This design was run with a modified .lib file in place of the original IHP SG13G2 PDK's. Gate delays, capacitances and power were changed (see the excerpt below), so these are not the results of the original IHP SG13G2. The PDK's .lef, .gds and wire RC files are unchanged.

## src/rtl/gated_mux2.sv

```systemverilog
// Enabled 2:1 mux with a combinational result and a one-cycle registered copy.
// Y follows the inputs directly; Y_q/en_q give synchronous consumers a qualified sample.
module gated_mux2 #(
    parameter int WIDTH = 4
) (
    input  logic             clk,
    input  logic             rst_n,
    input  logic             en,
    input  logic             sel,
    input  logic [WIDTH-1:0] D0,
    input  logic [WIDTH-1:0] D1,
    output logic [WIDTH-1:0] Y,
    output logic [WIDTH-1:0] Y_q,
    output logic             en_q
);

    logic [WIDTH-1:0] w_y;
    logic [WIDTH-1:0] r_y_q;
    logic             r_en_q;

    // Nested ternaries so an unknown en or sel shows up as X rather than a default.
    assign w_y = en ? (sel ? D1 : D0) : {WIDTH{1'b0}};
    assign Y   = w_y;

    always_ff @(posedge clk) begin
        if (!rst_n) begin
            r_y_q  <= {WIDTH{1'b0}};
            r_en_q <= 1'b0;
        end else begin
            r_y_q  <= w_y;
            r_en_q <= en;
        end
    end

    assign Y_q  = r_y_q;
    assign en_q = r_en_q;

`ifndef SYNTHESIS
    logic [WIDTH-1:0] r_y_prev;
    logic             r_chk_vld;

    always_ff @(posedge clk) begin
        r_y_prev  <= w_y;
        r_chk_vld <= rst_n;
    end

    // Checked at the clock edge so the inputs are stable when sampled.
    always_ff @(posedge clk) begin
        if (!$isunknown({en, sel, D0, D1}))
            assert (Y === (en ? (sel ? D1 : D0) : {WIDTH{1'b0}}))
                else $error("gated_mux2: Y does not match selected source");
        if (r_chk_vld === 1'b1)
            assert (Y_q === r_y_prev)
                else $error("gated_mux2: Y_q does not match previous-cycle Y");
    end
`endif

endmodule

```

## config.mk

```make
export PLATFORM = ihp-sg13g2
export DESIGN_NAME = gated_mux2
export DESIGN_NICKNAME = d
export VERILOG_FILES = /design/src/rtl/gated_mux2.sv
export SDC_FILE = /design/constraint.sdc
export NUM_CORES = 1
export LEC_CHECK = 0
export ABC_AREA = 1
export BUFFER_PORTS_ARGS = -buffer_cell sg13g2_buf_2
export CAP_MARGIN = 20
export CORE_AREA = 20 20 83 86
export DETAILED_ROUTE_END_ITERATION = 8
export DIE_AREA = 0 0 103 106
export LIB_FILES = /design/modified/sg13g2_stdcell_typ_1p20V_25C.lib
export PLACE_DENSITY_LB_ADDON = 0.12
export SYNTH_ARGS = -nofsm -noshare
export SYNTH_HDL_FRONTEND = slang
export SYNTH_SLANG_ARGS = --single-unit
```

## constraint.sdc

```tcl
create_clock -name clk -period 0.8 [get_ports clk]
set_input_delay 0.08 -clock clk [delete_from_list [all_inputs] [get_ports clk]]
set_output_delay 0.08 -clock clk [all_outputs]
set_load 0.02 [all_outputs]
```

## ihp-sg13g2_excerpts/config.mk

```make
# Some lines of ihp-sg13g2/config.mk
# The design's config.mk overrides what is set with ?=.
export DONT_USE_CELLS += \
sg13g2_lgcp_1 \
sg13g2_sighold \
sg13g2_slgcp_1 \
sg13g2_dfrbp_2
export MIN_ROUTING_LAYER    ?= Metal2
export MAX_ROUTING_LAYER    ?= Metal5
```

## ihp-sg13g2_excerpts/tech.lef

```lef
# Some lines of ihp-sg13g2/lef/sg13g2_tech.lef
LAYER Metal2
  TYPE ROUTING ;
  DIRECTION VERTICAL ;
  PITCH 0.48 ;
  WIDTH 0.20 ;
END Metal2
LAYER Metal3
  TYPE ROUTING ;
  DIRECTION HORIZONTAL ;
  PITCH 0.42 ;
  WIDTH 0.20 ;
END Metal3
LAYER Metal4
  TYPE ROUTING ;
  DIRECTION VERTICAL ;
  PITCH 0.48 ;
  WIDTH 0.20 ;
END Metal4
LAYER Metal5
  TYPE ROUTING ;
  DIRECTION HORIZONTAL ;
  PITCH 0.42 ;
  WIDTH 0.20 ;
END Metal5
# Some lines of ihp-sg13g2/lef/sg13g2_stdcell.lef
SITE CoreSite
  CLASS CORE ;
  SIZE 0.48 BY 3.78 ;
END CoreSite
```

## ihp-sg13g2_excerpts/setRC.tcl

```tcl
# Some lines of ihp-sg13g2/setRC.tcl
# Resistance in kohm and capacitance in pF, per um of wire. Final timing uses extracted values instead.
set_layer_rc -layer Metal2 -resistance 2.53519E-03 -capacitance 1.69121E-04
set_layer_rc -layer Metal3 -resistance 1.54329E-03 -capacitance 1.82832E-04
set_layer_rc -layer Metal4 -resistance 6.31424E-04 -capacitance 1.66454E-04
set_layer_rc -layer Metal5 -resistance 6.84051E-04 -capacitance 8.57431E-05
set_wire_rc -signal -resistance 2.07259E-03 -capacitance 1.73072E-04
set_wire_rc -clock -resistance 2.48603E-03 -capacitance 1.44812E-04
```

## ihp-sg13g2_excerpts/modified/cells.lib

```liberty
/* modified .lib: these are not the original PDK's values */
/* Excerpt of the modified library that the flow read. Cells: for some kinds of gate, the type with
   the most total area after synthesis (run 1). Some cells of the worst setup path after synthesis
   (run 1) are included. Delay tables are given for some arcs of that path, cut to the rows and
   columns near its slews and loads. Further tables are examples, with their first few index points
   only. Other cells, attributes and tables are omitted. */
/* /design/modified/sg13g2_stdcell_typ_1p20V_25C.lib (modified) */
library (sg13g2_stdcell_typ_1p20V_25C) {
  delay_model : table_lookup;
  capacitive_load_unit (1,pf);
  leakage_power_unit : "1pW";
  time_unit : "1ns";
  voltage_unit : "1V";
  nom_voltage : 1.2;
  power_lut_template (POWER_7x7ds1) {
    variable_1 : input_transition_time;
    variable_2 : total_output_net_capacitance;
  }
  lu_table_template (TIMING_DELAY_7x7ds1) {
    variable_1 : input_net_transition;
    variable_2 : total_output_net_capacitance;
  }
  power_lut_template (passive_POWER_7x1ds1) {
    variable_1 : input_transition_time;
  }
  cell (sg13g2_and2_1) {
    area : 9.072;
    cell_leakage_power : 92.1987;
    pin (X) {
      direction : "output";
      function : "(A*B)";
      max_capacitance : 0.3;
      timing () {
        related_pin : "A";
        timing_sense : positive_unate;
        timing_type : combinational;
        cell_rise (TIMING_DELAY_7x7ds1) {
          index_1 ("0.0186, 0.0966");
          index_2 ("0.001, 0.0234, 0.039");
          values ( \
            "0.0649715, 0.13238, 0.175209", \
            "0.0965175, 0.16488, 0.207635" \
          );
        }
      }
    }
    pin (A) {
      direction : "input";
      capacitance : 0.00277139;
    }
    pin (B) {
      direction : "input";
      capacitance : 0.00276437;
    }
  }
  cell (sg13g2_dfrbpq_1) {
    area : 48.9888;
    cell_leakage_power : 311.415;
    pin (Q) {
      direction : "output";
      function : "IQ";
      max_capacitance : 0.3;
      timing () {
        related_pin : "CLK";
        timing_sense : non_unate;
        timing_type : rising_edge;
        cell_rise (TIMING_DELAY_7x7ds1) {
          index_1 ("0.0186, 0.0966");
          index_2 ("0.001, 0.0234");
          values ( \
            "0.0953503, 0.135149", \
            "0.118269, 0.158418" \
          );
        }
      }
    }
    pin (CLK) {
      direction : "input";
      capacitance : 0.00379446;
      internal_power () {
        rise_power (passive_POWER_7x1ds1) {
          index_1 ("0.0186, 0.0966");
          values ( \
            "0.00994212, 0.00959445" \
          );
        }
      }
    }
    pin (D) {
      direction : "input";
      capacitance : 0.00194488;
    }
    pin (RESET_B) {
      direction : "input";
      capacitance : 0.00696872;
    }
    ff (IQ,IQN) {
      clear : "RESET_B'";
      clocked_on : "CLK";
      next_state : "D";
    }
  }
  cell (sg13g2_inv_1) {
    area : 5.4432;
    cell_leakage_power : 37.8019;
    pin (Y) {
      direction : "output";
      function : "!(A)";
      max_capacitance : 0.3;
      timing () {
        related_pin : "A";
        timing_sense : negative_unate;
        timing_type : combinational;
        cell_rise (TIMING_DELAY_7x7ds1) {
          index_1 ("0.0186, 0.0966");
          index_2 ("0.001, 0.0234");
          values ( \
            "0.013984, 0.0577299", \
            "0.0270867, 0.0866177" \
          );
        }
      }
    }
    pin (A) {
      direction : "input";
      capacitance : 0.00367034;
    }
  }
  cell (sg13g2_nand2_2) {
    area : 10.8864;
    cell_leakage_power : 77.0856;
    pin (Y) {
      direction : "output";
      function : "!(A*B)";
      max_capacitance : 0.6;
      timing () {
        related_pin : "B";
        timing_sense : negative_unate;
        timing_type : combinational;
        cell_fall (TIMING_DELAY_7x7ds1) {
          index_1 ("0.0186, 0.0966");
          index_2 ("0.001, 0.0468, 0.078");
          values ( \
            "0.0258256, 0.102552, 0.153751", \
            "0.0441637, 0.131018, 0.182768" \
          );
        }
      }
      internal_power () {
        related_pin : "B";
        rise_power (POWER_7x7ds1) {
          index_1 ("0.0186, 0.0966, 0.174");
          index_2 ("0.001, 0.0468, 0.078");
          values ( \
            "0.00333871, 0.00362731, 0.00357781", \
            "0.00309508, 0.00338968, 0.00342589", \
            "0.00332736, 0.00332427, 0.00337182" \
          );
        }
      }
    }
    pin (A) {
      direction : "input";
      capacitance : 0.0062067;
    }
    pin (B) {
      direction : "input";
      capacitance : 0.00634157;
    }
  }
  cell (sg13g2_nand2b_1) {
    area : 9.072;
    pin (Y) {
      direction : "output";
      function : "!(!A_N*B)";
      max_capacitance : 0.3;
      timing () {
        related_pin : "A_N";
        timing_sense : positive_unate;
        timing_type : combinational;
        cell_rise (TIMING_DELAY_7x7ds1) {
          index_1 ("0.0186, 0.0966");
          index_2 ("0.001, 0.0234");
          values ( \
            "0.0401092, 0.0905235", \
            "0.0657896, 0.116643" \
          );
        }
      }
    }
    pin (A_N) {
      direction : "input";
      capacitance : 0.00248882;
    }
    pin (B) {
      direction : "input";
      capacitance : 0.00335816;
    }
  }
  cell (sg13g2_nor2b_2) {
    area : 12.7008;
    cell_leakage_power : 105.135;
    pin (Y) {
      direction : "output";
      function : "!(A+!B_N)";
      max_capacitance : 0.6;
      timing () {
        related_pin : "A";
        timing_sense : negative_unate;
        timing_type : combinational;
        cell_rise (TIMING_DELAY_7x7ds1) {
          index_1 ("0.0186, 0.0966");
          index_2 ("0.001, 0.0468, 0.078");
          values ( \
            "0.0184331, 0.100151, 0.154255", \
            "0.0307832, 0.121346, 0.175534" \
          );
        }
      }
      internal_power () {
        related_pin : "B_N";
        rise_power (POWER_7x7ds1) {
          index_1 ("0.0186, 0.0966");
          index_2 ("0.001, 0.0468, 0.078");
          values ( \
            "0.0116248, 0.0122864, 0.01226", \
            "0.0114351, 0.0120725, 0.0120786" \
          );
        }
      }
    }
    pin (A) {
      direction : "input";
      capacitance : 0.00714628;
    }
    pin (B_N) {
      direction : "input";
      capacitance : 0.00337739;
    }
  }
  cell (sg13g2_tiehi) {
    area : 7.2576;
    cell_leakage_power : 42.3883;
    pin (L_HI) {
      direction : "output";
      function : "1";
    }
  }
}
```

The following results are with the modified .lib, not the original.
# == Word-level counts from Yosys, hierarchy flattened ==
# Index checks and enable logic that the tools add are counted.
# totals
ram_bits,0
latchBits,0
in_bits,12
register_bits,5
out_inout_bits,9
wordCells,4
mem_bits_ro,0
n_memories,0
# classes
eq_ne,0
add_sub_neg,0
n_div,0
multipliers,0
bitwise,0
n_reduce_logical,0
shift,0
mux,2
magnitude_cmp,0
# ops
operator,n
4-bit two-way mux,2

# == Depth between registers and ports, before layout ==
# Gate-level depths: netlist (run 1).
# logic_depth
depth_word,2
ltp_mapped,4
mapped_depth_nobuf,4

# == Worst setup path before layout (run 1) ==
# No wires, ideal clock.
# synth_timing
path_type,input to output
from,input D1[0]
to,output Y[0]
setup_slack_ps,492
n_path_buf,0
arrival_time_ps,228
path_stages,3
required_ps,720
path_cell_list,nand2b_1 > nand2_2 > inv_1
# synth_via
elab_chain_len,2
# synth_lines
element,line_no,source
from (decl),11,"input logic [WIDTH-1:0] D1,"
4-bit two-way mux (2 in series),22,assign w_y = en ? (sel ? D1 : D0) : {WIDTH{1'b0}};
to (decl),12,"output logic [WIDTH-1:0] Y,"
# Every way passes these cells.

# == Worst setup path after layout (run 1) ==
# layout_timing
from,input sel
to,output Y[0]
# layout_via
elab_chain_len,2
# layout_lines
element,line_no,source
from (decl),9,"input logic sel,"
4-bit two-way mux (2 in series),22,
# Every way passes these cells.

# == Use of the excerpt's cells after synthesis (run 1) ==
# synth_cells_by_type
cell_type,n,area_um2
dfrbpq_1,5,244.9
nor2b_2,7,88.9
nand2_2,4,43.5
nand2b_1,4,36.3
inv_1,4,21.8
and2_1,1,9.1
tiehi,1,7.3
types not in the excerpt (3),5,41.7
total,31,493.5

# == Cell delays on the worst setup path before layout (run 1) ==
# No wires, ideal clock.
# synth_path_start
path_type,input to output
port_arrival_ns,0.0800
# synth_path_arcs
cell_type,arc,edge_in_out,input_transition_ns,fanout,load_pF,arc_delay_ns
nand2b_1,A_N to Y,rise to rise,0.0000,1,0.0066,0.0466
nand2_2,B to Y,rise to fall,0.0298,2,0.0106,0.0448
inv_1,A to Y,fall to rise,0.0345,1,0.0200,0.0565
# synth_path_end
arrival_time_ns,0.2278
required_ns,0.7200
setup_slack_ns,0.4922

The following results are with the modified .lib, not the original.
==> results of run 1 <==
## power by group
group,total (W),internal [W],switching (W)
Sequential,0.000318,0.000316,0.00000204
Combinational,0.000106,0.0000515,0.0000546
Clock,0.000142,0.0000650,0.0000769
## final timing paths
path  depth (start not counted)     end  slack [ns]  start
max                           6    Y[0]        0.33    sel
min                           2  Y_q[2]        0.08  rst_n
## registers in the layout (all words and copies together), names as in the netlist
register	flops
Y_q	4
en_q	1
## area by class of cell
class                           count  share of cell area [%]
Clock inverter                      1                   0.739
Timing Repair Buffer               20                    24.6
Sequential cell                     5                    33.3
Multi-Input combinational cell     21                    29.8
Clock buffer                        3                    3.69
Inverter                            4                    2.96
Tie cell                            5                    4.93
## cells by family after synthesis
| kind of cell | after synthesis |
|---|---|
| and+or+nand+nor | 21 |
| buffers and inverters | 4 |
| other | 1 |
| DFF | 5 |
## synth_stat cells
library cell and number:
tiehi 1, nor2b_1 1, nor2_1 3, nor2_2 1, nor2b_2 7, and2_1 1, nand2b_1 4, nand2_2 4
dfrbpq_1 5, inv_1 4
## routing by layer
metal,routed length [µm],up-vias,global-route usage (%)
Metal1,-,143,-
Metal2,529,115,3.72
Metal3,718,0,3.36
Metal4,0,0,0
Metal5,0,-,0
## critical path: stages
cell     delay (ns)
buf_2          0.09
nor2_1         0.04
nor2b_2        0.03
nand2_2        0.05
inv_1          0.03
buf_2          0.08
## per-stage QoR
step | area (µm²) | total power, W | util (%) | hold WS [ns] | worst slack (ns)
floorplan | 523 | 0.000385 | - | 0.133 | 0.492
global placement | 704 | 0.000430 | 18.7 | 0.219 | 0.329
detailed placement | 704 | 0.000429 | 18.7 | 0.215 | 0.325
CTS | 737 | 0.000573 | 19.5 | 0.0839 | 0.324
global route | 737 | 0.000594 | 19.5 | 0.0795 | 0.289
finish | 737 | 0.000566 | 19.5 | 0.0829 | 0.329
==> summary.txt, run 1 <==
Outcome
  – Status: completed

Floorplan
  – # rows: 16
  – Die Area: around 11,000 µm²
  – Initial core utilization: between 10% and 20%
  – Core area: about 3800 µm²
  – I/O pin count: 21
  – # Taps: 0
  – Die Ht: around 110 µm
  – Die X: between 100 and 150 µm

Detailed routing
  – Routed Antenna Nets: 0
  – Vias: 258
  – DRT iter0 DRCs: 5
  – DR vias/cell: about 4.4
  – Detailed Routing Iterations Pass 1: 2
  – Drt wl/cell: ~21 µm
  – Drt drc: 0
  – WL final: 1250 µm

STA
  – Fmax: around 2100 MHz
  – Max-fanout violation count: 0
  – Max-slew headroom: a little over nine tenths
  – Max Slew Vio Count: 0
  – RSZ-0062 raised after global routing: false
  – Final setup fails: 0
  – Period Utilization, post-route: between 50% and 60%
  – Final Hold Violating Endpoints: 0
  – Fin crit period: roughly 0.47 ns
  – Sum Neg Setup Slack: 0 ns
  – Tightest Pin Transition: ~0.074 ns

Worst hold path
  – Worst min-delay path class: primary input to register

Yosys
  – Largest family of logic cells by synthesized area: simple AND/OR/NAND/NOR gates
  – Post-synthesis register bit count: 5
  – Synth top area share: between 40 and 50%
  – Mux contribution to synthesized area: 0%
  – Mapped Cells: 31
  – Area leader, netlist: dfrbpq_1
  – Count of cell types in the netlist: 10
  – Post-synthesis simple-gate area fraction: between 40% and 50%
  – Synth Warn #: 1
  – Mapped Area: 494 µm²
  – Sequential cell area fraction in the yosys report: 49.6%
  – Post-synthesis xor/xnor area fraction: 0%
  – Compound-gate portion of the synthesized area: 0%
  – Top area cells in the synthesized netlist: dfrbpq_1 (50%), nor2b_2 (18%), nand2_2 (8.8%), nand2b_1 (7.4%), inv_1 (4.4%)
  – Avg Cell Area, Syn: 15.9 µm²

Finish
  – Antenna Cells: 0
  – Post-route insts no fill: 59
  – Ratio of cells with drive above 1 in the final layout: 59.3%
  – Area Overhead vs Synth: 49.3%
  – FILL cells: ~290
  – Final net count: 72
  – Register Area: about 240 µm²
  – Area of the multi-input gates: 220 µm²
  – Most common cell after layout, fill and taps aside: buf_2
  – Commonest non-fill, non-tap cells in the layout: buf_2 (23), nor2b_2 (7), dfrbpq_1 (5), tiehi (5), inv_1 (5)

Clock network
  – Post-cts hold buffer count: 0
  – CTS tree: built
  – Gates resized, CTS repair: 0
  – CTS buffer count: 3
  – CTS sink count: 5
  – Clock buffer depth: 2
  – Cell chosen for the clock root: buf_2
  – CTS H-tree depth: 1
  – Clk pin slew, worst setup/hold paths: about 0.040 ns
  – Post CTS Setup Buffer Count: 0

Setup path
  – WP data required: around 0.72 ns
  – Crit end category: output pin
  – Critical path class: primary input to output pin
  – Critical path arrival: just under 0.4 ns
  – CP Launch Type: primary input
  – Crit Path Max Fanout: 8

Place
  – Dpl cells: 55
  – Routability cong.: between 0.5 and 0.6
  – Dpl hpwl: 1100 µm
  – Port-buffer cells: 20

GRT
  – Largest net degree at the start of global routing: 9
  – Vias in the first global route: just over 300
  – First-pass GRT wire length: around 1900 µm
  – Global route overflow: 0
  – Tot GR Track Use: 1.76%
  – Initial antenna violation count: 0

Pwr
  – Static leakage: around 140 nW
  – Worst vdd ir: about 0.86 mV
  – PD cells: about 770 nW/µm²

Run
  – Max Cap Violations: 0
No activity file was read; power rests on OpenSTA's default activity.
==> run 2, diff against run 1 <==
--- a/config.mk
+++ b/config.mk
@@ -5,7 +5,7 @@
 export SDC_FILE = /design/constraint.sdc
 export NUM_CORES = 1
 export LEC_CHECK = 0
-export ABC_AREA = 1
+export ABC_AREA = 0
 export BUFFER_PORTS_ARGS = -buffer_cell sg13g2_buf_2
 export CAP_MARGIN = 20
 export CORE_AREA = 20 20 83 86
The following results are with the modified .lib, not the original.
==> summary.txt, run 2 <==
Outcome
  – Status: completed

Yosys
  – Compound-gate portion of the synthesized area: 0%
  – Synth Flop Type: dfrbpq_1
  – Post-synthesis xor/xnor area fraction: 0%
  – Mux contribution to synthesized area: roughly 18%
  – Sequential cell area fraction in the yosys report: about three fifths
  – Largest family of logic cells by synthesized area: simple AND/OR/NAND/NOR gates
  – Top area cells in the synthesized netlist: dfrbpq_1 (60%), mux2_1 (18%), and2_1 (8.8%), nor2b_1 (8.8%), nand2_1 (1.8%)
  – Synth cell count leaders: dfrbpq_1 (5), and2_1 (4), mux2_1 (4), nor2b_1 (4)
  – Post-synthesis simple-gate area fraction: ~20%
  – Avg Cell Area, Syn: 20.5 µm²
  – Mapped Cells: 20
  – Post-synthesis register bit count: 5
  – Count of cell types in the netlist: 7
  – Synth top area share: 59.7%
  – Top-count cell post-synth: dfrbpq_1
  – Synth Warn #: 1
  – Area leader, netlist: dfrbpq_1
  – Mapped Area: 410 µm²

Clock network
  – Cell chosen for the clock root: buf_2
  – CTS sink count: 5
  – CTS buffer count: 3
  – Clock buffer depth: 2
  – CTS H-tree depth: 1
  – Post-cts hold buffer count: 0
  – Post CTS Setup Buffer Count: 0
  – Gates resized, CTS repair: 0
  – CTS tree: built
  – Clk pin slew, worst setup/hold paths: ~0.040 ns

Pwr
  – PD cells: about 840 nW/µm²
  – Switching Share: a little over a fifth
  – Seq pwr share: about 58%
  – Internal Power: 0.000427 W
  – Static leakage: about 140 nW
  – Worst vdd ir: about 1.3 mV
  – NetSw: 0.000120 W
  – Power share of the clock group: around 26%
  – Combinational group share of total power: 16.3%

Place
  – Placed cell area: just over 600 µm²
  – Port-buffer cells: 20
  – Routability cong.: between 0.5 and 0.6

STA
  – Max-fanout violation count: 0
  – Max Slew Vio Count: 0
  – Final setup fails: 0
  – Period Utilization, post-route: approximately 70%
  – Final Hold Violating Endpoints: 0
  – Tightest Pin Transition: 0.107 ns
  – Fmax: approximately 1800 MHz
  – Sum Neg Setup Slack: 0 ns
  – Fin crit period: approximately 0.56 ns
  – RSZ-0062 raised after global routing: false
  – Max-slew headroom: between 90% and 100%

Finish
  – Antenna Cells: 0
  – Commonest non-fill, non-tap cells in the layout: buf_2 (23), dfrbpq_1 (5), tiehi (5)
  – Area Overhead vs Synth: 59.3%
  – Most common cell after layout, fill and taps aside: buf_2
  – Final Cell Area: around 650 µm²
  – Ratio of cells with drive above 1 in the final layout: approximately 48%
  – Final net count: 61
  – Largest register FFs: 4

GRT
  – Initial antenna violation count: 0
  – Vias in the first global route: between 200 and 300
  – Global route overflow: 0
  – First-pass GRT wire length: approximately 1600 µm
  – Largest net degree at the start of global routing: 6
  – Tot GR Track Use: about 1.6%

Detailed routing
  – DR vias/cell: between 4 and 5
  – Detailed Routing Iterations Pass 1: 2
  – Drt wl/cell: between 20 and 25 µm
  – WL final: about 1100 µm
  – Routed Antenna Nets: 0
  – Drt drc: 0
  – DRT iter0 DRCs: 10
  – Vias: slightly above 200

Worst hold path
  – Min-delay src: rst_n
  – Worst hold path depth: 3
  – Hold Path Sink: Y_q[0]
  – Worst min-delay path class: primary input to register

Floorplan
  – I/O pin count: 21
  – Die Ht: around 110 µm
  – # rows: 16
  – # Taps: 0
  – Initial core utilization: a little over a tenth
  – Die X: just over 100 µm
  – Die Area: between 10,000 and 15,000 µm²
  – Core area: between 3000 and 4000 µm²

Run
  – Max Cap Violations: 0

Setup path
  – Crit end category: output pin
  – Critical path class: primary input to output pin
  – Most used cell, CP: buf_2
  – CP Launch Type: primary input
  – Crit Path Max Fanout: 4
  – Slowest CP cell: mux2_1
  – Crit-path cells: buf_2 -> mux2_1 -> and2_1 -> buf_2
  – Critical path arrival: between 0.4 and 0.5 ns
  – WP data required: slightly above 0.7 ns
  – CP peak stage delay: around 0.16 ns
-- run 2: layout make-up --
| class | instances | area (µm²) |
|---|---|---|
| inverters | 1 | 5.44 |
| fillers | 286 | 3120 |
| repair buffers | 20 | 181 |
| multi-input cells | 13 | 152 |
| clock buffers | 3 | 27.2 |
| clock inverters | 1 | 5.44 |
| tie cells | 5 | 36.3 |
| flip-flops and latches | 5 | 245 |
-- run 2: metal layers --
layer | vias up | GRT usage [%] | wire length [µm]
Metal1 | 117 | - | -
Metal3 | 0 | 3.69 | 775
Metal2 | 88 | 2.67 | 359
Metal4 | 0 | 0 | 0
Metal5 | - | 0 | 0
-- run 2: power by group through the flow --
| stage | combinational (W) | sequential, W | clock, W |
|---|---|---|---|
| floorplan | 0.0000438 | 0.000327 | 0 |
| global placement | 0.0000914 | 0.000321 | 0 |
| detailed placement | 0.0000905 | 0.000320 | 0 |
| CTS | 0.0000909 | 0.000317 | 0.000147 |
| global route | 0.0000972 | 0.000317 | 0.000160 |
| finish | 0.0000891 | 0.000317 | 0.000141 |
-- run 2: worst max path at each step --
| stage | start | to | cells after the start |
|---|---|---|---|
| after floorplan | sel | Y[0] | 2 |
| after global placement | sel | Y[1] | 4 |
| after detailed placement | sel | Y[2] | 4 |
| after CTS | sel | Y[2] | 4 |
| after global routing | sel | Y[1] | 4 |
| final | sel | Y[0] | 4 |
-- run 2: critical path: cells and delay by family --
kind | cells | cell delay [ns]
mux | 1 | 0.16
simple gates | 1 | 0.08
buf+inv | 2 | 0.16
-- run 2: logic make-up (layout without fill, tap and decap cells) --
logic type | Yosys count | count (layout)
other | 1 | 5
DFF | 5 | 5
muxes | 4 | 4
and+or+nand+nor | 9 | 9
buffers and inverters | 1 | 25
-- run 2: through the flow --
stage,power [W],worst slack [ns],util [%],std cells,hold slack [ns]
finish,0.000547,0.240,17.3,48,0.118
global route,0.000574,0.210,17.3,48,0.124
CTS,0.000555,0.232,17.3,48,0.120
detailed placement,0.000411,0.233,16.4,44,0.249
global placement,0.000412,0.228,16.4,44,0.248
floorplan,0.000371,0.396,-,24,0.174
